The PDK used here is IHP SG13G2 with a modified .lib file: the timing, capacitance and power values were changed, while the .lef, .gds and wire RC files are unchanged. All results below are for the modified .lib, and differ from what the original PDK gives.

## config.mk

```make
export PLATFORM = ihp-sg13g2
export DESIGN_NAME = colouring_search_engine
export DESIGN_NICKNAME = d
export VERILOG_FILES = /design/src/rtl/colouring_pkg.sv /design/src/rtl/colour_digit_counter.sv /design/src/rtl/colouring_param_checker.sv /design/src/rtl/colouring_search_engine.sv
export SDC_FILE = /design/constraint.sdc
export NUM_CORES = 1
export LEC_CHECK = 0
export BUFFER_PORTS_ARGS = -buffer_cell sg13g2_buf_4
export CAP_MARGIN = 20
export CORE_ASPECT_RATIO = 0.75
export CORE_MARGIN = 18
export CORE_UTILIZATION = 35
export CTS_CLUSTER_DIAMETER = 30
export CTS_CLUSTER_SIZE = 7
export DETAILED_ROUTE_END_ITERATION = 8
export GPL_TIMING_DRIVEN = 0
export LIB_FILES = /design/modified/sg13g2_stdcell_typ_1p20V_25C.lib
export PLACE_DENSITY = 0.68
export SLEW_MARGIN = 10
export SYNTH_ARGS = -nofsm -noshare
export SYNTH_HDL_FRONTEND = slang
export SYNTH_HIERARCHICAL = 1
export SYNTH_SLANG_ARGS = --single-unit
```

## constraint.sdc

```tcl
create_clock -name clk -period 1.55 [get_ports clk]
set_input_delay 0.155 -clock clk [delete_from_list [all_inputs] [get_ports clk]]
set_output_delay 0.155 -clock clk [all_outputs]
set_load 0.02 [all_outputs]
```

## src/rtl/colouring_pkg.sv

```systemverilog
// Shared types and helpers for colouring_search_engine: FSM states, colour-digit
// width derivation and the legal parameter range.
package colouring_pkg;

    typedef enum logic [1:0] {
        IDLE     = 2'd0,
        SEARCH   = 2'd1,
        REPORT   = 2'd2,
        FINISHED = 2'd3
    } state_e;

    // Bits needed to hold one colour digit; two colours still need one bit.
    function automatic int colour_width(input int colours);
        int w;
        if (colours <= 32'sd2) begin
            w = 32'sd1;
        end else begin
            w = $clog2(colours);
        end
        return w;
    endfunction

    function automatic bit params_ok(input int nodes, input int colours);
        return (nodes >= 32'sd2) && (nodes <= 32'sd16) &&
               (colours >= 32'sd2) && (colours <= 32'sd4);
    endfunction

endpackage

```

## src/rtl/colour_digit_counter.sv

```systemverilog
// Mixed-radix colour-digit counter, digit 0 least significant.
// With COLOURING_SYMMETRY_BREAK_EN defined, digit 0 is pinned to colour 0.
module colour_digit_counter #(
    parameter int NODES   = 9,
    parameter int COLOURS = 3,
    parameter int CW      = 2
) (
    input  logic                clk,
    input  logic                reset_n,
    input  logic                clear,
    input  logic                advance,
    output logic [NODES*CW-1:0] digits,
    output logic                last
);

`ifdef COLOURING_SYMMETRY_BREAK_EN
    localparam int FIRST = 1;
`else
    localparam int FIRST = 0;
`endif
    localparam logic [CW-1:0] MAX_DIGIT = CW'(COLOURS - 1);
    localparam logic [CW-1:0] ONE_DIGIT = CW'(1'b1);

    logic [NODES*CW-1:0] digits_r;
    logic [NODES*CW-1:0] digits_nxt_s;
    logic                carry_s;
    logic                last_s;

    // Ripple increment over the active digits and detection of the final candidate
    always_comb begin
        digits_nxt_s = digits_r;
        carry_s      = 1'b1;
        last_s       = 1'b1;
        for (int i = FIRST; i < NODES; i++) begin
            last_s = last_s & (digits_r[i*CW +: CW] == MAX_DIGIT);
            if (carry_s) begin
                if (digits_r[i*CW +: CW] == MAX_DIGIT) begin
                    digits_nxt_s[i*CW +: CW] = '0;
                end else begin
                    digits_nxt_s[i*CW +: CW] = digits_r[i*CW +: CW] + ONE_DIGIT;
                    carry_s                  = 1'b0;
                end
            end else begin
                digits_nxt_s[i*CW +: CW] = digits_r[i*CW +: CW];
            end
        end
    end

    // Digit register: cleared at search start, stepped on request
    always_ff @(posedge clk or negedge reset_n) begin
        if (!reset_n) begin
            digits_r <= '0;
        end else if (clear) begin
            digits_r <= '0;
        end else if (advance) begin
            digits_r <= digits_nxt_s;
        end else begin
            digits_r <= digits_r;
        end
    end

    assign digits = digits_r;
    assign last   = last_s;

endmodule

```

## src/rtl/colouring_param_checker.sv

```systemverilog
// Elaboration-time range check on the engine's NODES/COLOURS parameters.
module colouring_param_checker
    import colouring_pkg::*;
#(
    parameter int NODES   = 9,
    parameter int COLOURS = 3
) ();

    generate
        if (!params_ok(NODES, COLOURS)) begin : g_range_error
            $error("colouring_search_engine: NODES must be 2..16 and COLOURS 2..4");
        end
    endgenerate

endmodule

```

## src/rtl/colouring_search_engine.sv

```systemverilog
// Brute-force graph-colouring engine: streams every valid colouring of a run-time
// adjacency matrix. Optional COLOURING_SYMMETRY_BREAK_EN pins vertex 0 to colour 0.
module colouring_search_engine
    import colouring_pkg::*;
#(
    parameter int NODES   = 9,
    parameter int COLOURS = 3,
    parameter int CW      = colour_width(COLOURS),
    parameter int CNT_W   = 16
) (
    input  logic                   clk,
    input  logic                   reset_n,
    input  logic                   start,
    input  logic                   abort,
    input  logic [NODES*NODES-1:0] adj,
    output logic                   busy,
    output logic                   sol_valid,
    input  logic                   sol_ready,
    output logic [NODES*CW-1:0]    colouring,
    output logic [CNT_W-1:0]       sol_count,
    output logic                   done,
    output logic                   exhausted
);

    localparam logic [CNT_W-1:0] ONE_CNT = CNT_W'(1'b1);

    state_e                 state_r, state_nxt_s;
    logic [NODES*NODES-1:0] adj_r;
    logic [NODES*CW-1:0]    digits_s;
    logic                   last_s;
    logic                   conflict_s;
    logic                   load_s, clear_s, advance_s;
    logic                   busy_r, busy_nxt_s;
    logic                   sol_valid_r, sol_valid_nxt_s;
    logic [NODES*CW-1:0]    colouring_r, colouring_nxt_s;
    logic [CNT_W-1:0]       sol_count_r, sol_count_nxt_s;
    logic                   done_r, done_nxt_s;
    logic                   exhausted_r, exhausted_nxt_s;

    colouring_param_checker #(
        .NODES   (NODES),
        .COLOURS (COLOURS)
    ) u_param_check ();

    colour_digit_counter #(
        .NODES   (NODES),
        .COLOURS (COLOURS),
        .CW      (CW)
    ) u_digits (
        .clk     (clk),
        .reset_n (reset_n),
        .clear   (clear_s),
        .advance (advance_s),
        .digits  (digits_s),
        .last    (last_s)
    );

    // Edge checker: an edge in either triangle of the matrix constrains the pair
    always_comb begin
        conflict_s = 1'b0;
        for (int i = 0; i < NODES; i++) begin
            for (int j = i + 1; j < NODES; j++) begin
                conflict_s = conflict_s |
                    ((adj_r[i*NODES+j] | adj_r[j*NODES+i]) &
                     (digits_s[i*CW +: CW] == digits_s[j*CW +: CW]));
            end
        end
    end

    // Search FSM next-state and next-output logic; abort always has priority
    always_comb begin
        state_nxt_s     = state_r;
        sol_valid_nxt_s = sol_valid_r;
        colouring_nxt_s = colouring_r;
        sol_count_nxt_s = sol_count_r;
        done_nxt_s      = done_r;
        exhausted_nxt_s = exhausted_r;
        load_s          = 1'b0;
        clear_s         = 1'b0;
        advance_s       = 1'b0;
        case (state_r)
            IDLE: begin
                if (start) begin
                    load_s          = 1'b1;
                    clear_s         = 1'b1;
                    sol_count_nxt_s = '0;
                    done_nxt_s      = 1'b0;
                    exhausted_nxt_s = 1'b0;
                    state_nxt_s     = SEARCH;
                end else begin
                    state_nxt_s = IDLE;
                end
            end
            SEARCH: begin
                if (abort) begin
                    state_nxt_s     = FINISHED;
                    done_nxt_s      = 1'b1;
                    exhausted_nxt_s = 1'b0;
                    sol_valid_nxt_s = 1'b0;
                end else if (!conflict_s) begin
                    colouring_nxt_s = digits_s;
                    sol_valid_nxt_s = 1'b1;
                    state_nxt_s     = REPORT;
                end else if (last_s) begin
                    state_nxt_s     = FINISHED;
                    done_nxt_s      = 1'b1;
                    exhausted_nxt_s = 1'b1;
                end else begin
                    advance_s = 1'b1;
                end
            end
            REPORT: begin
                if (abort) begin
                    state_nxt_s     = FINISHED;
                    done_nxt_s      = 1'b1;
                    exhausted_nxt_s = 1'b0;
                    sol_valid_nxt_s = 1'b0;
                end else if (sol_ready) begin
                    sol_valid_nxt_s = 1'b0;
                    sol_count_nxt_s = (sol_count_r == '1) ? sol_count_r : sol_count_r + ONE_CNT;
                    if (last_s) begin
                        state_nxt_s     = FINISHED;
                        done_nxt_s      = 1'b1;
                        exhausted_nxt_s = 1'b1;
                    end else begin
                        advance_s   = 1'b1;
                        state_nxt_s = SEARCH;
                    end
                end else begin
                    state_nxt_s = REPORT;
                end
            end
            FINISHED: begin
                if (!start) begin
                    state_nxt_s = IDLE;
                end else begin
                    state_nxt_s = FINISHED;
                end
            end
            default: begin
                state_nxt_s = IDLE;
            end
        endcase
        busy_nxt_s = (state_nxt_s == SEARCH) || (state_nxt_s == REPORT);
    end

    // State and registered outputs
    always_ff @(posedge clk or negedge reset_n) begin
        if (!reset_n) begin
            state_r     <= IDLE;
            busy_r      <= 1'b0;
            sol_valid_r <= 1'b0;
            colouring_r <= '0;
            sol_count_r <= '0;
            done_r      <= 1'b0;
            exhausted_r <= 1'b0;
        end else begin
            state_r     <= state_nxt_s;
            busy_r      <= busy_nxt_s;
            sol_valid_r <= sol_valid_nxt_s;
            colouring_r <= colouring_nxt_s;
            sol_count_r <= sol_count_nxt_s;
            done_r      <= done_nxt_s;
            exhausted_r <= exhausted_nxt_s;
        end
    end

    // Graph snapshot taken when a start is accepted
    always_ff @(posedge clk or negedge reset_n) begin
        if (!reset_n) begin
            adj_r <= '0;
        end else if (load_s) begin
            adj_r <= adj;
        end else begin
            adj_r <= adj_r;
        end
    end

    assign busy      = busy_r;
    assign sol_valid = sol_valid_r;
    assign colouring = colouring_r;
    assign sol_count = sol_count_r;
    assign done      = done_r;
    assign exhausted = exhausted_r;

endmodule

```

## ihp-sg13g2_excerpts/config.mk

```make
# From ihp-sg13g2/config.mk (excerpt)
# The design's config.mk overrides what is set with ?=.
export DONT_USE_CELLS += \
sg13g2_lgcp_1 \
sg13g2_sighold \
sg13g2_slgcp_1 \
sg13g2_dfrbp_2
export IO_PLACER_V ?= Metal2
export IO_PLACER_H ?= Metal3
export CORE_MARGIN ?= 17.5
export PLACE_DENSITY ?= 0.65
export MIN_ROUTING_LAYER    ?= Metal2
export MAX_ROUTING_LAYER    ?= Metal5
```

## ihp-sg13g2_excerpts/tech.lef

```lef
# From ihp-sg13g2/lef/sg13g2_tech.lef (excerpt)
LAYER Metal2
  TYPE ROUTING ;
  DIRECTION VERTICAL ;
  PITCH 0.48 ;
  WIDTH 0.20 ;
END Metal2
LAYER Metal3
  TYPE ROUTING ;
  DIRECTION HORIZONTAL ;
  PITCH 0.42 ;
  WIDTH 0.20 ;
END Metal3
LAYER Metal4
  TYPE ROUTING ;
  DIRECTION VERTICAL ;
  PITCH 0.48 ;
  WIDTH 0.20 ;
END Metal4
LAYER Metal5
  TYPE ROUTING ;
  DIRECTION HORIZONTAL ;
  PITCH 0.42 ;
  WIDTH 0.20 ;
END Metal5
# From ihp-sg13g2/lef/sg13g2_stdcell.lef (excerpt)
SITE CoreSite
  CLASS CORE ;
  SIZE 0.48 BY 3.78 ;
END CoreSite
```

## ihp-sg13g2_excerpts/setRC.tcl

```tcl
# From ihp-sg13g2/setRC.tcl (excerpt)
# kohm/um and pF/um, for estimates until the routed wires are extracted.
set_layer_rc -layer Metal2 -resistance 2.53519E-03 -capacitance 1.69121E-04
set_layer_rc -layer Metal3 -resistance 1.54329E-03 -capacitance 1.82832E-04
set_layer_rc -layer Metal4 -resistance 6.31424E-04 -capacitance 1.66454E-04
set_layer_rc -layer Metal5 -resistance 6.84051E-04 -capacitance 8.57431E-05
set_wire_rc -signal -resistance 2.07259E-03 -capacitance 1.73072E-04
set_wire_rc -clock -resistance 2.48603E-03 -capacitance 1.44812E-04
```

## ihp-sg13g2_excerpts/modified/cells.lib

```liberty
/* Modified .lib (not the original IHP SG13G2 values) */
/* Excerpt of the modified library that the flow read. It holds, for a selection of cell families,
   the type with the most instances after synthesis of run 1. It also covers part of the worst setup
   path after layout of run 1. Delay tables are given for some arcs of that path, cut to the rows
   and columns near its slews and loads. Of an arc's conditions, only those that set its delay on
   the path are kept. The other tables are samples, cut to their first index points. Everything else
   is left out. */
/* /design/modified/sg13g2_stdcell_typ_1p20V_25C.lib (modified) */
library (sg13g2_stdcell_typ_1p20V_25C) {
  delay_model : table_lookup;
  capacitive_load_unit (1,pf);
  leakage_power_unit : "1pW";
  time_unit : "1ns";
  voltage_unit : "1V";
  nom_voltage : 1.2;
  power_lut_template (POWER_7x7ds1) {
    variable_1 : input_transition_time;
    variable_2 : total_output_net_capacitance;
  }
  lu_table_template (TIMING_DELAY_7x7ds1) {
    variable_1 : input_net_transition;
    variable_2 : total_output_net_capacitance;
  }
  power_lut_template (passive_POWER_7x1ds1) {
    variable_1 : input_transition_time;
  }
  cell (sg13g2_a21oi_1) {
    area : 9.072;
    cell_leakage_power : 257.573;
    pin (Y) {
      direction : "output";
      function : "!((A1*A2)+B1)";
      timing () {
        related_pin : "A1";
        timing_sense : negative_unate;
        timing_type : combinational;
        cell_rise (TIMING_DELAY_7x7ds1) {
          index_1 ("0.0186, 0.0966");
          index_2 ("0.001, 0.0234");
          values ( \
            "0.0342444, 0.130453", \
            "0.0530329, 0.154148" \
          );
        }
      }
    }
    pin (A1) {
      direction : "input";
      capacitance : 0.00213988;
    }
    pin (A2) {
      direction : "input";
      capacitance : 0.00216514;
    }
    pin (B1) {
      direction : "input";
      capacitance : 0.00204359;
    }
  }
  cell (sg13g2_and2_1) {
    area : 9.072;
    cell_leakage_power : 149.995;
    pin (X) {
      direction : "output";
      function : "(A*B)";
      timing () {
        related_pin : "A";
        timing_sense : positive_unate;
        timing_type : combinational;
        cell_rise (TIMING_DELAY_7x7ds1) {
          index_1 ("0.0186, 0.0966, 0.174");
          index_2 ("0.001, 0.0234, 0.039");
          values ( \
            "0.0682864, 0.139134, 0.184149", \
            "0.101442, 0.173292, 0.218228", \
            "0.123199, 0.195901, 0.241069" \
          );
        }
      }
    }
    pin (A) {
      direction : "input";
      capacitance : 0.00233916;
    }
    pin (B) {
      direction : "input";
      capacitance : 0.00233323;
    }
  }
  cell (sg13g2_buf_8) {
    area : 23.5872;
    cell_leakage_power : 976.693;
    pin (X) {
      direction : "output";
      function : "A";
      timing () {
        related_pin : "A";
        timing_sense : positive_unate;
        timing_type : combinational;
        cell_fall (TIMING_DELAY_7x7ds1) {
          index_1 ("0.0186, 0.0966");
          index_2 ("0.001, 0.1872, 0.312");
          values ( \
            "0.06178, 0.126012, 0.161016", \
            "0.098194, 0.163612, 0.198674" \
          );
        }
      }
    }
    pin (A) {
      direction : "input";
      capacitance : 0.00668131;
    }
  }
  cell (sg13g2_dfrbpq_1) {
    area : 48.9888;
    cell_leakage_power : 918.929;
    pin (Q) {
      direction : "output";
      function : "IQ";
    }
    pin (CLK) {
      direction : "input";
      capacitance : 0.00196647;
      internal_power () {
        rise_power (passive_POWER_7x1ds1) {
          index_1 ("0.0186, 0.0966, 0.174");
          values ( \
            "0.0130352, 0.0125794, 0.0126105" \
          );
        }
      }
    }
    pin (D) {
      direction : "input";
      capacitance : 0.00100793;
    }
    pin (RESET_B) {
      direction : "input";
      capacitance : 0.00361153;
    }
    ff (IQ,IQN) {
      clear : "RESET_B'";
      clocked_on : "CLK";
      next_state : "D";
    }
  }
  cell (sg13g2_dfrbpq_2) {
    area : 50.8032;
    pin (Q) {
      direction : "output";
      function : "IQ";
      timing () {
        related_pin : "CLK";
        timing_sense : non_unate;
        timing_type : rising_edge;
        cell_fall (TIMING_DELAY_7x7ds1) {
          index_1 ("0.0186, 0.0966, 0.174");
          index_2 ("0.001, 0.0468");
          values ( \
            "0.150116, 0.206252", \
            "0.183936, 0.240007", \
            "0.206719, 0.262786" \
          );
        }
      }
    }
    pin (CLK) {
      direction : "input";
      capacitance : 0.00197313;
    }
    pin (D) {
      direction : "input";
      capacitance : 0.00101053;
    }
    pin (RESET_B) {
      direction : "input";
      capacitance : 0.00364281;
    }
    ff (IQ,IQN) {
      clear : "RESET_B'";
      clocked_on : "CLK";
      next_state : "D";
    }
  }
  cell (sg13g2_inv_1) {
    area : 5.4432;
    cell_leakage_power : 70.5636;
    pin (Y) {
      direction : "output";
      function : "!(A)";
      timing () {
        related_pin : "A";
        timing_sense : negative_unate;
        timing_type : combinational;
        cell_rise (TIMING_DELAY_7x7ds1) {
          index_1 ("0.0186, 0.0966, 0.174");
          index_2 ("0.001, 0.0234, 0.039");
          values ( \
            "0.0156292, 0.0645216, 0.0973841", \
            "0.0302734, 0.096808, 0.13098", \
            "0.0375891, 0.122383, 0.16054" \
          );
        }
      }
    }
    pin (A) {
      direction : "input";
      capacitance : 0.0030395;
    }
  }
  cell (sg13g2_mux2_1) {
    area : 18.144;
    cell_leakage_power : 406.459;
    pin (X) {
      direction : "output";
      function : "(!S*A0)+(S*A1)";
      timing () {
        related_pin : "S";
        timing_sense : negative_unate;
        timing_type : combinational;
        when : "(A0 * !A1)";
        cell_rise (TIMING_DELAY_7x7ds1) {
          index_1 ("0.0186, 0.0966, 0.174");
          index_2 ("0.001, 0.0234, 0.039");
          values ( \
            "0.105161, 0.168172, 0.207923", \
            "0.135465, 0.19857, 0.238334", \
            "0.154311, 0.217393, 0.257085" \
          );
        }
      }
      internal_power () {
        related_pin : "S";
        rise_power (POWER_7x7ds1) {
          index_1 ("0.0186, 0.0966, 0.174");
          index_2 ("0.001, 0.0234, 0.039");
          values ( \
            "0.0102568, 0.0106868, 0.0107179", \
            "0.0101535, 0.0105618, 0.0106278", \
            "0.0101183, 0.0104465, 0.0105162" \
          );
        }
      }
    }
    pin (A0) {
      direction : "input";
      capacitance : 0.00247469;
    }
    pin (A1) {
      direction : "input";
      capacitance : 0.0025673;
    }
    pin (S) {
      direction : "input";
      capacitance : 0.00449478;
    }
  }
  cell (sg13g2_nand2_1) {
    area : 7.2576;
    cell_leakage_power : 124.306;
    pin (Y) {
      direction : "output";
      function : "!(A*B)";
    }
    pin (A) {
      direction : "input";
      capacitance : 0.00207787;
    }
    pin (B) {
      direction : "input";
      capacitance : 0.00214425;
    }
  }
  cell (sg13g2_nand3b_1) {
    area : 12.7008;
    pin (Y) {
      direction : "output";
      function : "!(!A_N*B*C)";
      timing () {
        related_pin : "C";
        timing_sense : negative_unate;
        timing_type : combinational;
        cell_fall (TIMING_DELAY_7x7ds1) {
          index_1 ("0.0186, 0.0966");
          index_2 ("0.001, 0.0234, 0.039");
          values ( \
            "0.0656558, 0.213979, 0.315583", \
            "0.0928917, 0.247377, 0.349526" \
          );
        }
      }
    }
    pin (A_N) {
      direction : "input";
      capacitance : 0.00160024;
    }
    pin (B) {
      direction : "input";
      capacitance : 0.00214062;
    }
    pin (C) {
      direction : "input";
      capacitance : 0.00215268;
    }
  }
  cell (sg13g2_nor2_1) {
    area : 7.2576;
    cell_leakage_power : 175.798;
    pin (Y) {
      direction : "output";
      function : "!(A+B)";
    }
    pin (A) {
      direction : "input";
      capacitance : 0.00231092;
    }
    pin (B) {
      direction : "input";
      capacitance : 0.00221849;
    }
  }
  cell (sg13g2_nor4_2) {
    area : 21.7728;
    pin (Y) {
      direction : "output";
      function : "!(A+B+C+D)";
      timing () {
        related_pin : "C";
        timing_sense : negative_unate;
        timing_type : combinational;
        cell_rise (TIMING_DELAY_7x7ds1) {
          index_1 ("0.0186, 0.0966");
          index_2 ("0.001, 0.0468");
          values ( \
            "0.0933194, 0.373836", \
            "0.117468, 0.400482" \
          );
        }
      }
    }
    pin (A) {
      direction : "input";
      capacitance : 0.00437675;
    }
    pin (B) {
      direction : "input";
      capacitance : 0.00434504;
    }
    pin (C) {
      direction : "input";
      capacitance : 0.00431077;
    }
    pin (D) {
      direction : "input";
      capacitance : 0.00420582;
    }
  }
  cell (sg13g2_o21ai_1) {
    area : 9.072;
    cell_leakage_power : 148.169;
    pin (Y) {
      direction : "output";
      function : "!((A1+A2)*B1)";
      timing () {
        related_pin : "A2";
        timing_sense : negative_unate;
        timing_type : combinational;
        cell_rise (TIMING_DELAY_7x7ds1) {
          index_1 ("0.0186, 0.0966");
          index_2 ("0.001, 0.0234, 0.039");
          values ( \
            "0.0473719, 0.175255, 0.262226", \
            "0.0711969, 0.204114, 0.29137" \
          );
        }
      }
    }
    pin (A1) {
      direction : "input";
      capacitance : 0.00286582;
    }
    pin (A2) {
      direction : "input";
      capacitance : 0.00283951;
    }
    pin (B1) {
      direction : "input";
      capacitance : 0.00272819;
    }
  }
  cell (sg13g2_or4_1) {
    area : 14.5152;
    cell_leakage_power : 158.86;
    pin (X) {
      direction : "output";
      function : "(A+B+C+D)";
      timing () {
        related_pin : "A";
        timing_sense : positive_unate;
        timing_type : combinational;
        cell_rise (TIMING_DELAY_7x7ds1) {
          index_1 ("0.0186, 0.0966, 0.174");
          index_2 ("0.001, 0.0234, 0.039");
          values ( \
            "0.066199, 0.134447, 0.177748", \
            "0.108417, 0.176516, 0.219832", \
            "0.137591, 0.2069, 0.250058" \
          );
        }
      }
    }
    pin (A) {
      direction : "input";
      capacitance : 0.00201852;
    }
    pin (B) {
      direction : "input";
      capacitance : 0.00194778;
    }
    pin (C) {
      direction : "input";
      capacitance : 0.00192222;
    }
    pin (D) {
      direction : "input";
      capacitance : 0.00185819;
    }
  }
  cell (sg13g2_xor2_1) {
    area : 14.5152;
    cell_leakage_power : 219.932;
    pin (X) {
      direction : "output";
      function : "(A^B)";
      timing () {
        related_pin : "A";
        timing_sense : positive_unate;
        timing_type : combinational;
        when : "!B";
        cell_fall (TIMING_DELAY_7x7ds1) {
          index_1 ("0.0186, 0.0966, 0.174");
          index_2 ("0.001, 0.0234");
          values ( \
            "0.101682, 0.17306", \
            "0.135235, 0.20779", \
            "0.157787, 0.232351" \
          );
        }
      }
      internal_power () {
        related_pin : "B";
        rise_power (POWER_7x7ds1) {
          index_1 ("0.0186, 0.0966");
          index_2 ("0.001, 0.0234, 0.039");
          values ( \
            "0.00831214, 0.00782236, 0.00756915", \
            "0.00749698, 0.00743204, 0.00726844" \
          );
        }
      }
    }
    pin (A) {
      direction : "input";
      capacitance : 0.00402169;
    }
    pin (B) {
      direction : "input";
      capacitance : 0.00359493;
    }
  }
}
```

The following results are with the modified .lib, not the original.
Word level (Yosys, flattened, before mapping) --
Index checks and enable logic that the tools add are counted.
Cells by class: add/subtract/negate cells 10, equal/unequal tests 58, muxes and demuxes 74, bitwise gates (word level) 117, reductions and logical operators 26
Operators by type and width (count):
- 2-bit == test | 36
- 1-bit bitwise OR | 71
- 16-bit 2-to-1 mux | 4
- 2-bit 2-to-1 mux | 24
- 1-bit bitwise AND | 44
- 1-bit 2-to-1 mux | 38
- 18-bit 2-to-1 mux | 2
- 16-bit one-hot mux with 2 select lines | 1
- 2-bit == test (second input constant) | 12
- 2-bit nonzero test | 11
- 2-bit by 1-bit adder with 2-bit output (second input constant) | 9
- 16-bit by 1-bit adder with 16-bit output (second input constant) | 1
- 16-bit == test (second input constant) | 1
- 2-bit AND reduction | 8
- 3-bit != test (second input constant) | 3
- 2-bit != test (second input constant) | 4
- 2-bit one-hot mux with 4 select lines | 1
- 1-bit one-hot mux with 3 select lines | 2
- 3-bit AND reduction | 2
- 5-bit AND reduction | 1
- 2-bit by 1-bit == test with 1-bit output (second input constant) | 2
- 1-bit one-hot mux with 2 select lines | 2
- 4-bit AND reduction | 1
- 3-bit nonzero test | 1
- other kinds (3) | 4
Storage, ports and cells: flip-flop bits (word level) 138, bits of input ports 86, output and inout bits 38, word-level logic and storage cells 302

Longest topological paths before layout --
Gate-level depths: netlist of run 1.
depth after elaboration 42, gate-level depth with buffers 13, gate-level depth less buffers 11

Cells and area by module --
The synthesis of run 1 kept the hierarchy.
By module, submodules not included:
- colouring_search_engine | instances 1, cells each 521, area each 10648.7 µm², seq. area each 5486.7 µm²
- colour_digit_counter | instances 1, cells each 105, area each 1752.7 µm², seq. area each 881.8 µm²

Worst setup path before layout of run 1 --
No wires, ideal clock.
path kind flip-flop to flip-flop, start register u_digits.digits_r[10], in the netlist u_digits/digits[10], end register u_digits.digits_r[16], in the netlist u_digits/digits[16], setup time 105 ps, arrival time 1492 ps, required time 1445 ps, setup slack -48 ps, stages on the path, launching flop included 14, buffers on the path 3, clock period less this slack 1598 ps, path through dfrbpq_1 > buf_8 > xnor2_1 > nand3_1 > o21ai_1 > or4_1 > buf_1 > nor3_1 > o21ai_1 > nand3b_1 > buf_4 > nor4_2 > nand4_1 > mux2_1
Between the ends: word-level cells in the longest chain between the ends 39, elaborated cells on any way between the ends 66, those cells by class eq/ne (9); mux (10); bitwise (44); reduce/logical (3)
RTL lines:
- start: declaration | line colour_digit_counter.sv:24 | logic [NODES*CW-1:0] digits_r;
- start signal: assignment | line colour_digit_counter.sv:56 | digits_r <= digits_nxt_s;
- start signal: assignment | line colour_digit_counter.sv:58 | digits_r <= digits_r;
- 2-bit == test | line colouring_search_engine.sv:65 | (digits_s[i*CW +: CW] == digits_s[j*CW +: CW]));
- 1-bit bitwise AND | line colouring_search_engine.sv:64 | ((adj_r[i*NODES+j] | adj_r[j*NODES+i]) &
- 1-bit bitwise OR (32 in series) | line colouring_search_engine.sv:63 | conflict_s = conflict_s |
- 1-bit 2-to-1 mux | line colouring_search_engine.sv:100 | end else if (!conflict_s) begin
- 1-bit 2-to-1 mux | line colouring_search_engine.sv:95 | if (abort) begin
- 1-bit one-hot mux with 2 select lines * | line colouring_search_engine.sv:81 | case (state_r)
- net advance_s | line colouring_search_engine.sv:32 | logic load_s, clear_s, advance_s;
- 2-bit nonzero test (no line) *
- 2-bit AND reduction (no line) *
Mark *: on every way through the listed nets, which the timed path passes. The rest lies on a longest branch. A chain may end at the register's enable or synchronous reset.

Worst setup path in the final report of run 1 --
start register u_digits.digits_r[10], in the netlist u_digits/digits[10], end register u_digits.digits_r[15], in the netlist u_digits/digits[15]
The elaborated chain is that of the path after synthesis.

Cells and area after synthesis of run 1, for the excerpt's cell types --
Cells by type:
- dfrbpq_1 | count 130, area of all instances 6368.5 µm²
- mux2_1 | count 95, area of all instances 1723.7 µm²
- xor2_1 | count 60, area of all instances 870.9 µm²
- nor2_1 | count 53, area of all instances 384.7 µm²
- o21ai_1 | count 47, area of all instances 426.4 µm²
- a21oi_1 | count 28, area of all instances 254.0 µm²
- buf_8 | count 21, area of all instances 495.3 µm²
- nand2_1 | count 18, area of all instances 130.6 µm²
- inv_1 | count 12, area of all instances 65.3 µm²
- nand3b_1 | count 7, area of all instances 88.9 µm²
- and2_1 | count 7, area of all instances 63.5 µm²
- or4_1 | count 5, area of all instances 72.6 µm²
- nor4_2 | count 1, area of all instances 21.8 µm²
- types not in the excerpt (20) | count 142, area of all instances 1435.2 µm²
- all cells | count 626, area of all instances 12401.4 µm²

Cell delays on the worst setup path of the routed design of run 1 --
Extracted parasitics: loads include the wires, and delays are computed at the effective capacitance, not at the whole load.
Launch: path kind flip-flop to flip-flop, clock arrival at the launching flip-flop 0.3228 ns
Arc by arc:
- dfrbpq_2 | arc CLK->Q, edges rise->fall, input wire delay 0.0000 ns, input transition 0.0233 ns, load 0.0124 pF, arc delay 0.1661 ns
- buf_8 | arc A->X, edges fall->fall, input wire delay 0.0001 ns, input transition 0.0291 ns, load 0.0202 pF, arc delay 0.0733 ns
- buf_16 | arc A->X, edges fall->fall, input wire delay 0.0003 ns, input transition 0.0227 ns, load 0.0536 pF, arc delay 0.0726 ns
- xor2_1 | arc A->X, edges fall->fall, input wire delay 0.0016 ns, input transition 0.0250 ns, load 0.0058 pF, arc delay 0.1199 ns
- nor3_2 | arc A->Y, edges fall->rise, input wire delay 0.0001 ns, input transition 0.0640 ns, load 0.0125 pF, arc delay 0.1388 ns
- nor4_2 | arc C->Y, edges rise->fall, input wire delay 0.0002 ns, input transition 0.1167 ns, load 0.0044 pF, arc delay 0.0675 ns
- nand4_1 | arc C->Y, edges fall->rise, input wire delay 0.0000 ns, input transition 0.0402 ns, load 0.0217 pF, arc delay 0.1142 ns
- nor3_2 | arc C->Y, edges rise->fall, input wire delay 0.0007 ns, input transition 0.1212 ns, load 0.0079 pF, arc delay 0.0609 ns
- o21ai_1 | arc A2->Y, edges fall->rise, input wire delay 0.0001 ns, input transition 0.0396 ns, load 0.0079 pF, arc delay 0.0935 ns
- nand3b_1 | arc C->Y, edges rise->fall, input wire delay 0.0001 ns, input transition 0.0908 ns, load 0.0072 pF, arc delay 0.1334 ns
- buf_4 | arc A->X, edges fall->fall, input wire delay 0.0000 ns, input transition 0.0942 ns, load 0.0091 pF, arc delay 0.1023 ns
- nor4_2 | arc C->Y, edges fall->rise, input wire delay 0.0001 ns, input transition 0.0242 ns, load 0.0100 pF, arc delay 0.1504 ns
- buf_1 | arc A->X, edges rise->rise, input wire delay 0.0001 ns, input transition 0.1474 ns, load 0.0100 pF, arc delay 0.1211 ns
- nand3_1 | arc C->Y, edges rise->fall, input wire delay 0.0002 ns, input transition 0.0516 ns, load 0.0127 pF, arc delay 0.1522 ns
- mux2_1 | arc S->X, edges fall->rise, input wire delay 0.0001 ns, input transition 0.1527 ns, load 0.0018 pF, arc delay 0.1513 ns
At the end point: arrival time 2.0440 ns, required time 1.7684 ns, setup slack -0.2756 ns

The following results are with the modified .lib, not the original.
==> results.md, run 1 <==
* Placed wire-length estimate at 22.2 mm
* Distinct cells, synth at 33
* Clk network pwr share at 27.5%
* CP max stage delay at 0.17 ns
* Fillers at 1703
* Launch point of the worst reg-to-reg path: u_digits/digits[10]
* Yosys reg bits at 130
* CTS buffer count at 49
* Skew-Pair Late Insertion Delay at 0.32 ns
* Status: finished with violations
* Crit-path max FO at 8
* Worst slew pin tran at 0.289 ns
* Sequential share of the synthesized area at 51.4%
* Yosys top cell area share at 51.4%
* Crit-path cells: buf_8 > buf_16 > xor2_1 > nor3_2 > nor4_2 > nand4_1 > nor3_2 > o21ai_1 > nand3b_1 > buf_4 > nor4_2 > buf_1 > nand3_1 > mux2_1
* IO Count at 124
* Gr usage total at 8.10%
* Syn_nets at 712
* Mean Syn Cell Area at 19.8 um2
* Register area at 6400 um2
* Max-fanout violation count at 1
* Startpoint Class: flip-flop
* Max-Slew Margin vs Limit at 88.5%
* Synth Cell Area at 12400 um2
* Pwr Density at 798 nW/um2
* Largest net degree at the start of global routing at 17
* Failing checks: max-fanout violations, negative setup slack
* Static Leak at 1700 nW
* Multi-input gate area at 5600 um2
* Routed vias/inst at 6.01
* Ranking of synthesized cells by area: dfrbpq_1 (51%), mux2_1 (14%), xor2_1 (7.0%), buf_8 (4.0%), o21ai_1 (3.4%)
* Drt pass-1 iters at 4
* Sw Share at 18.2%
* Setup slack, reg-to-reg at -0.28 ns
* Routability congestion estimate at 0.494
* Initial antenna violation count at 0
* RSZ-0062 raised after global routing: yes
* Type of the most critical hold path: input pin to flip-flop
* DRT Metal2 WL at 16.3 mm
* CP delay by family, top: simple AND/OR/NAND/NOR gates
* Clock transition at path regs at 0.02 ns
* Pre-CTS WS at -0.678 ns
* Post-route setup slack at -0.276 ns
* Detailed-route wire length at 31.1 mm
* Element type at the critical path end: flip-flop
* Final setup vio count at 38
* Hold Path Origin: adj[39]
* Sequential share of power at 50.4%
* Net count, final at 1048
* Global route overflow at 0
* Internal at 12.1 mW
* Clock Sinks at 130
* VDD IR max at 6040 uV
* Reg2reg end: u_digits/digits[15]
* WL/cell at 32.2 um
* Crit path time final at 1.83 ns
* Metal3 Wirelength at 14.0 mm
* CP arrival at 2.04 ns
* Hold Crit Depth at 2
* Most common library cells after synthesis: dfrbpq_1 (130), mux2_1 (95), xor2_1 (60), nor2_1 (53), o21ai_1 (47)
* FF-to-FF path depth at 14
* Util after Layout at 54.0%
* Cell Rows at 42
* Ant diodes at 0
* Initial drt markers at 281
* Via Count at 5804
* Final Hold Fails at 0
* CTS max path bufs at 3
* Initial core utilization at 36.0%
* Max stage delay cell, worst path: dfrbpq_2
* Buffers on Ports at 113
* Die Y at 199 um
* TritonCTS clock tree: built
* Logic pwr share at 22.1%
* Metal4 wire len at 769 um
* First-pass GRT wire length at 46.0 mm
* Chip width at 253 um
* Setup TNS Final at -6.52 ns
* Max-slew violations at 0
* CTS root buffer: buf_8
* Die ar. at 50400 um2
* Fraction of the cycle the final worst path needs at 118%
* Switching pwr at 2.71 mW
* Fmax at 0.548 GHz
* Synth Flop Type: dfrbpq_1
* Crit Path Class: flip-flop to flip-flop
* Synthesis Warnings at 4
* Dominant cell type by area after synthesis: dfrbpq_1
* Maximum Capacitance Violations at 0
* Tapcell Cnt at 0
* Worst Hold End: adj_r[39]
* Most frequent cell after synthesis: dfrbpq_1
* Core ar. at 34400 um2
* Req. time, crit path at 1.77 ns
* # H-tree levels at 5
* Mapped Cells at 626
* Share of post-route cells with drive strength above 1 at 31.4%
* ANT nets after route at 0
* Clock skew at 0.00642 ns
* Vias in the first global route at 6225
* Area delta synth->final at 49.9%
* Worst Path Buf+Inv at 4
* # DRC at 0
==> stage by stage <==
step	std cells	instance area (um2)	hold slack, ns	total power, mW
finish	966	18600	0.0187	14.8
global route	966	18600	0.000398	15.4
CTS	953	18300	0.000555	14.8
detailed placement	800	14500	0.249	10.1
global placement	739	14100	0.248	9.99
floorplan	626	12400	0.242	9.23
==> per-layer routing <==
metal | up-vias | share of wire (%) | global-route usage (%)
Metal4 | 2 | 2.5 | 0
Metal2 | 2735 | 52 | 19.7
Metal1 | 2952 | - | -
Metal3 | 115 | 45 | 13.4
Metal5 | - | 0.13 | 0
==> worst max-delay path by stage <==
stage,from,end,cells after the start
after floorplan,u_digits/digits[9],u_digits/digits[17],13
after global placement,u_digits/digits[15],u_digits/digits[16],12
after detailed placement,u_digits/digits[15],u_digits/digits[17],13
after CTS,u_digits/digits[10],u_digits/digits[16],15
after global routing,u_digits/digits[14],u_digits/digits[15],14
final,u_digits/digits[10],u_digits/digits[15],14
==> area by class of cell <==
class,count,share of cell area (%)
plain buffers,40,3.44
clock buffers,55,8.34
repair buffers,291,23.3
multi-input cells,438,30.1
flip-flops and latches,130,34.4
inverters,12,0.351
==> state kept, by name, summed over array words and instances, names as in the netlist <==
register,count
adj_r,72
colouring,18
u_digits/digits,18
sol_count,16
state_r,2
busy,1
done,1
exhausted,1
sol_valid,1
==> worst reg2reg max path: stages (launching register included) <==
cell and delay, ns:
dfrbpq_2 0.17, buf_8 0.07, buf_16 0.07, xor2_1 0.12, nor3_2 0.14, nor4_2 0.07
nand4_1 0.11, nor3_2 0.06, o21ai_1 0.09, nand3b_1 0.13, buf_4 0.10, nor4_2 0.15
buf_1 0.12, nand3_1 0.15, mux2_1 0.15
==> cell families (layout without fill, tap and decap cells) <==
logic type,after synthesis,after routing,share of synthesized area [%]
and+or+nand+nor,193,193,14.3
DFF,130,130,51.4
muxes,95,95,13.9
AOI/OAI and AO/OA,78,78,5.79
xor gates and xnor gates,72,72,8.43
buffers and inverters,58,398,6.22
==> placed cells by master (no fill, tap or decap), types with 13 or more instances in the layout <==
master	Yosys	routed
nor2_1	53	52
buf_4	3	118
nor3_2	1	30
buf_16	0	33
nand2_1	18	17
xor2_1	60	60
o21ai_1	47	47
a21oi_1	28	28
dfrbpq_2	0	18
dfrbpq_1	130	112
buf_8	21	60
buf_1	18	87
nand3_1	13	13
buf_2	4	23
mux2_1	95	95
dlygate4sd3_1	0	65
==> power groups by stage <==
stage                     registers (mW)  logic, mW  clock network [mW]
after floorplan                     7.41       1.82                   0
after global placement              7.49       2.51                   0
after detailed placement            7.49       2.65                   0
after CTS                           7.47       3.19                4.11
after global routing                7.55       3.56                4.29
final                               7.47       3.28                4.08
==> timing repair <==
action | 4_1_cts | 5_1_grt
setup buffers | 50 | 8
pin swaps | 54 | 20
endpoints found under the setup margin | 94 | 99
gates resized for setup | 136 | 21
hold buffers | 57 | 8
hold endpoints to repair | 57 | 8
Note: power is estimated with default switching activity, not from simulation.
==> run 2: changes to the inputs <==
--- a/config.mk
+++ b/config.mk
@@ -16,6 +16,7 @@
 export GPL_TIMING_DRIVEN = 0
 export LIB_FILES = /design/modified/sg13g2_stdcell_typ_1p20V_25C.lib
 export PLACE_DENSITY = 0.68
+export RECOVER_POWER = 25
 export SLEW_MARGIN = 10
 export SYNTH_ARGS = -nofsm -noshare
 export SYNTH_HDL_FRONTEND = slang
The following results are with the modified .lib, not the original.
==> results.md, run 2 (synthesis results as in run 1) <==
* Sequential share of power at 50.4% (about the same)
* Share of post-route cells with drive strength above 1 at 31.3% (-0.10 points)
* Worst slew pin tran at 0.289 ns (-0.000000954 ns)
* Failing checks: max-fanout violations, negative setup slack
* First-pass GRT wire length at 46.0 mm (unchanged)
* # H-tree levels at 5 (unchanged)
* CTS root buffer: buf_8
* Crit-path max FO at 8 (unchanged)
* RSZ-0062 raised after global routing: yes
* Fillers at 1703 (unchanged)
* CP max stage delay at 0.17 ns (about the same)
* Global route overflow at 0 (unchanged)
* # DRC at 0 (unchanged)
* Maximum Capacitance Violations at 0 (unchanged)
* Max reg flops at 72 (unchanged)
* Detailed-route wire length at 31.1 mm (about the same)
* Fraction of the cycle the final worst path needs at 118% (unchanged)
* Total power at 14.8 mW (about the same)
* Element type at the critical path end: flip-flop
* Chip width at 253 um (unchanged)
* Largest net degree at the start of global routing at 17 (unchanged)
* Buffers on Ports at 113 (unchanged)
* Initial core utilization at 36.0% (unchanged)
* Routed vias/inst at 6.01 (unchanged)
* Core ar. at 34400 um2 (unchanged)
* Gr usage total at 8.10% (unchanged)
* Die Y at 199 um (unchanged)
* Max-fanout violation count at 1 (unchanged)
* VDD IR max at 6040 uV (unchanged)
* Crit-path cells: buf_8 > buf_16 > xor2_1 > nor3_2 > nor4_2 > nand4_1 > nor3_2 > o21ai_1 > nand3b_1 > buf_4 > nor4_2 > buf_1 > nand3_1 > mux2_1
* Static Leak at 1700 nW (about the same)
* Final setup vio count at 38 (unchanged)
* Setup TNS Final at -6.52 ns (+0.0000200 ns)
* Max-Slew Margin vs Limit at 88.5% (unchanged)
* ANT nets after route at 0 (unchanged)
* Register area at 6400 um2 (unchanged)
* Clock skew at 0.00642 ns (unchanged)
* Req. time, crit path at 1.77 ns (about the same)
* Clock transition at path regs at 0.02 ns (about the same)
* Vias in the first global route at 6225 (unchanged)
* Placed wire-length estimate at 22.2 mm (unchanged)
* Tapcell Cnt at 0 (unchanged)
* Pwr Density at 798 nW/um2 (about the same)
* CP arrival at 2.04 ns (about the same)
* Net count, final at 1048 (unchanged)
* Area delta synth->final at 49.9% (about the same)
* Via Count at 5804 (unchanged)
* Max stage delay cell, worst path: dfrbpq_2
* Commonest non-fill, non-tap cell in the layout: buf_4
* Drt pass-1 iters at 4 (unchanged)
* Skew-Pair Late Insertion Delay at 0.32 ns (about the same)
* CTS buffer count at 49 (unchanged)
* Fmax at 0.548 GHz (unchanged)
* Cell Rows at 42 (unchanged)
* Post-route setup slack at -0.276 ns (unchanged)
* Sw Share at 18.2% (about the same)
* CTS max path bufs at 3 (unchanged)
* Max-slew violations at 0 (unchanged)
* Startpoint Class: flip-flop
* Switching pwr at 2.71 mW (about the same)
* Clock Sinks at 130 (unchanged)
* Final Hold Fails at 0 (unchanged)
* Logic pwr share at 22.1% (about the same)
* Initial drt markers at 281 (unchanged)
* Ant diodes at 0 (unchanged)
* Status: finished with violations
* Crit path time final at 1.83 ns (unchanged)
* WL/cell at 32.2 um (about the same)
* Type of the most critical hold path: input pin to flip-flop
* Crit Path Class: flip-flop to flip-flop
* Die ar. at 50400 um2 (unchanged)
* Top reg by flops: adj_r
* Initial antenna violation count at 0 (unchanged)
* TritonCTS clock tree: built
* Routability congestion estimate at 0.494 (unchanged)
* Most frequent cells in the layout: buf_4 (117), dfrbpq_1 (112), mux2_1 (95), buf_1 (88), dlygate4sd3_1 (65)
* Multi-input gate area at 5600 um2 (unchanged)
* Internal at 12.1 mW (about the same)
* IO Count at 124 (unchanged)
* Clk network pwr share at 27.5% (about the same)
run 2: stage by stage:
| stage | setup slack, ns | instance area, um2 | cells | hold slack [ns] | utilization [%] |
|---|---|---|---|---|---|
| after detailed placement | -0.678 | 14500 | 800 | 0.249 | 42.2 |
| after CTS | -0.177 | 18300 | 953 | 0.000555 | 53.1 |
| after global routing | -0.345 | 18600 | 966 | 0.000398 | 54.0 |
| after floorplan | -0.0158 | 12400 | 626 | 0.242 | - |
| final | -0.276 | 18600 | 966 | 0.0187 | 54.0 |
| after global placement | -0.440 | 14100 | 739 | 0.248 | 40.9 |
run 2: final cells by class:
| type | instances | share of cell area (%) |
|---|---|---|
| multi-input combinational | 438 | 30.1 |
| timing repair buffer | 291 | 23.3 |
| inverter | 12 | 0.351 |
| sequential | 130 | 34.4 |
| clock buffer | 55 | 8.35 |
| buffer | 40 | 3.45 |
run 2: what timing repair did:
| item | CTS | global route |
|---|---|---|
| pin swaps | 54 | 20 |
| hold buffers | 57 | 8 |
| setup endpoints to repair | 94 | 99 |
| hold endpoints to repair | 57 | 8 |
| setup buffers | 50 | 8 |
| resized for setup | 136 | 21 |
run 2: power groups by stage:
stage | Sequential, mW | Combinational [mW] | Clock, mW
global placement | 7.49 | 2.51 | 0
detailed placement | 7.49 | 2.65 | 0
finish | 7.47 | 3.28 | 4.08
global route | 7.55 | 3.56 | 4.29
floorplan | 7.41 | 1.82 | 0
CTS | 7.47 | 3.19 | 4.11
run 2: critical path: cells and delay by family (launching register included):
family | cells | cell delay (ns)
AND/OR/NAND/NOR | 7 | 0.81
buffers and inverters | 4 | 0.36
flip-flops | 1 | 0.17
multiplexers | 1 | 0.15
XOR/XNOR | 1 | 0.12
AO/OA/AOI/OAI | 1 | 0.09
run 2: worst paths after layout:
path,depth (start not counted),slack (ns),to,start
setup / recovery,14,-0.28,u_digits/digits[15],u_digits/digits[10]
hold / removal,2,0.02,adj_r[39],adj[39]
setup reg to reg,14,-0.28,u_digits/digits[15],u_digits/digits[10]
hold reg to reg,1,0.26,sol_valid,sol_valid
max in group asynchronous,5,0.77,adj_r[73],reset_n
min in group asynchronous,3,0.28,sol_count[15],reset_n
run 2: layer usage:
layer	wire, um	GRT usage (%)
Metal5	42	0
Metal4	769	0
Metal3	14000	13.4
Metal2	16300	19.7
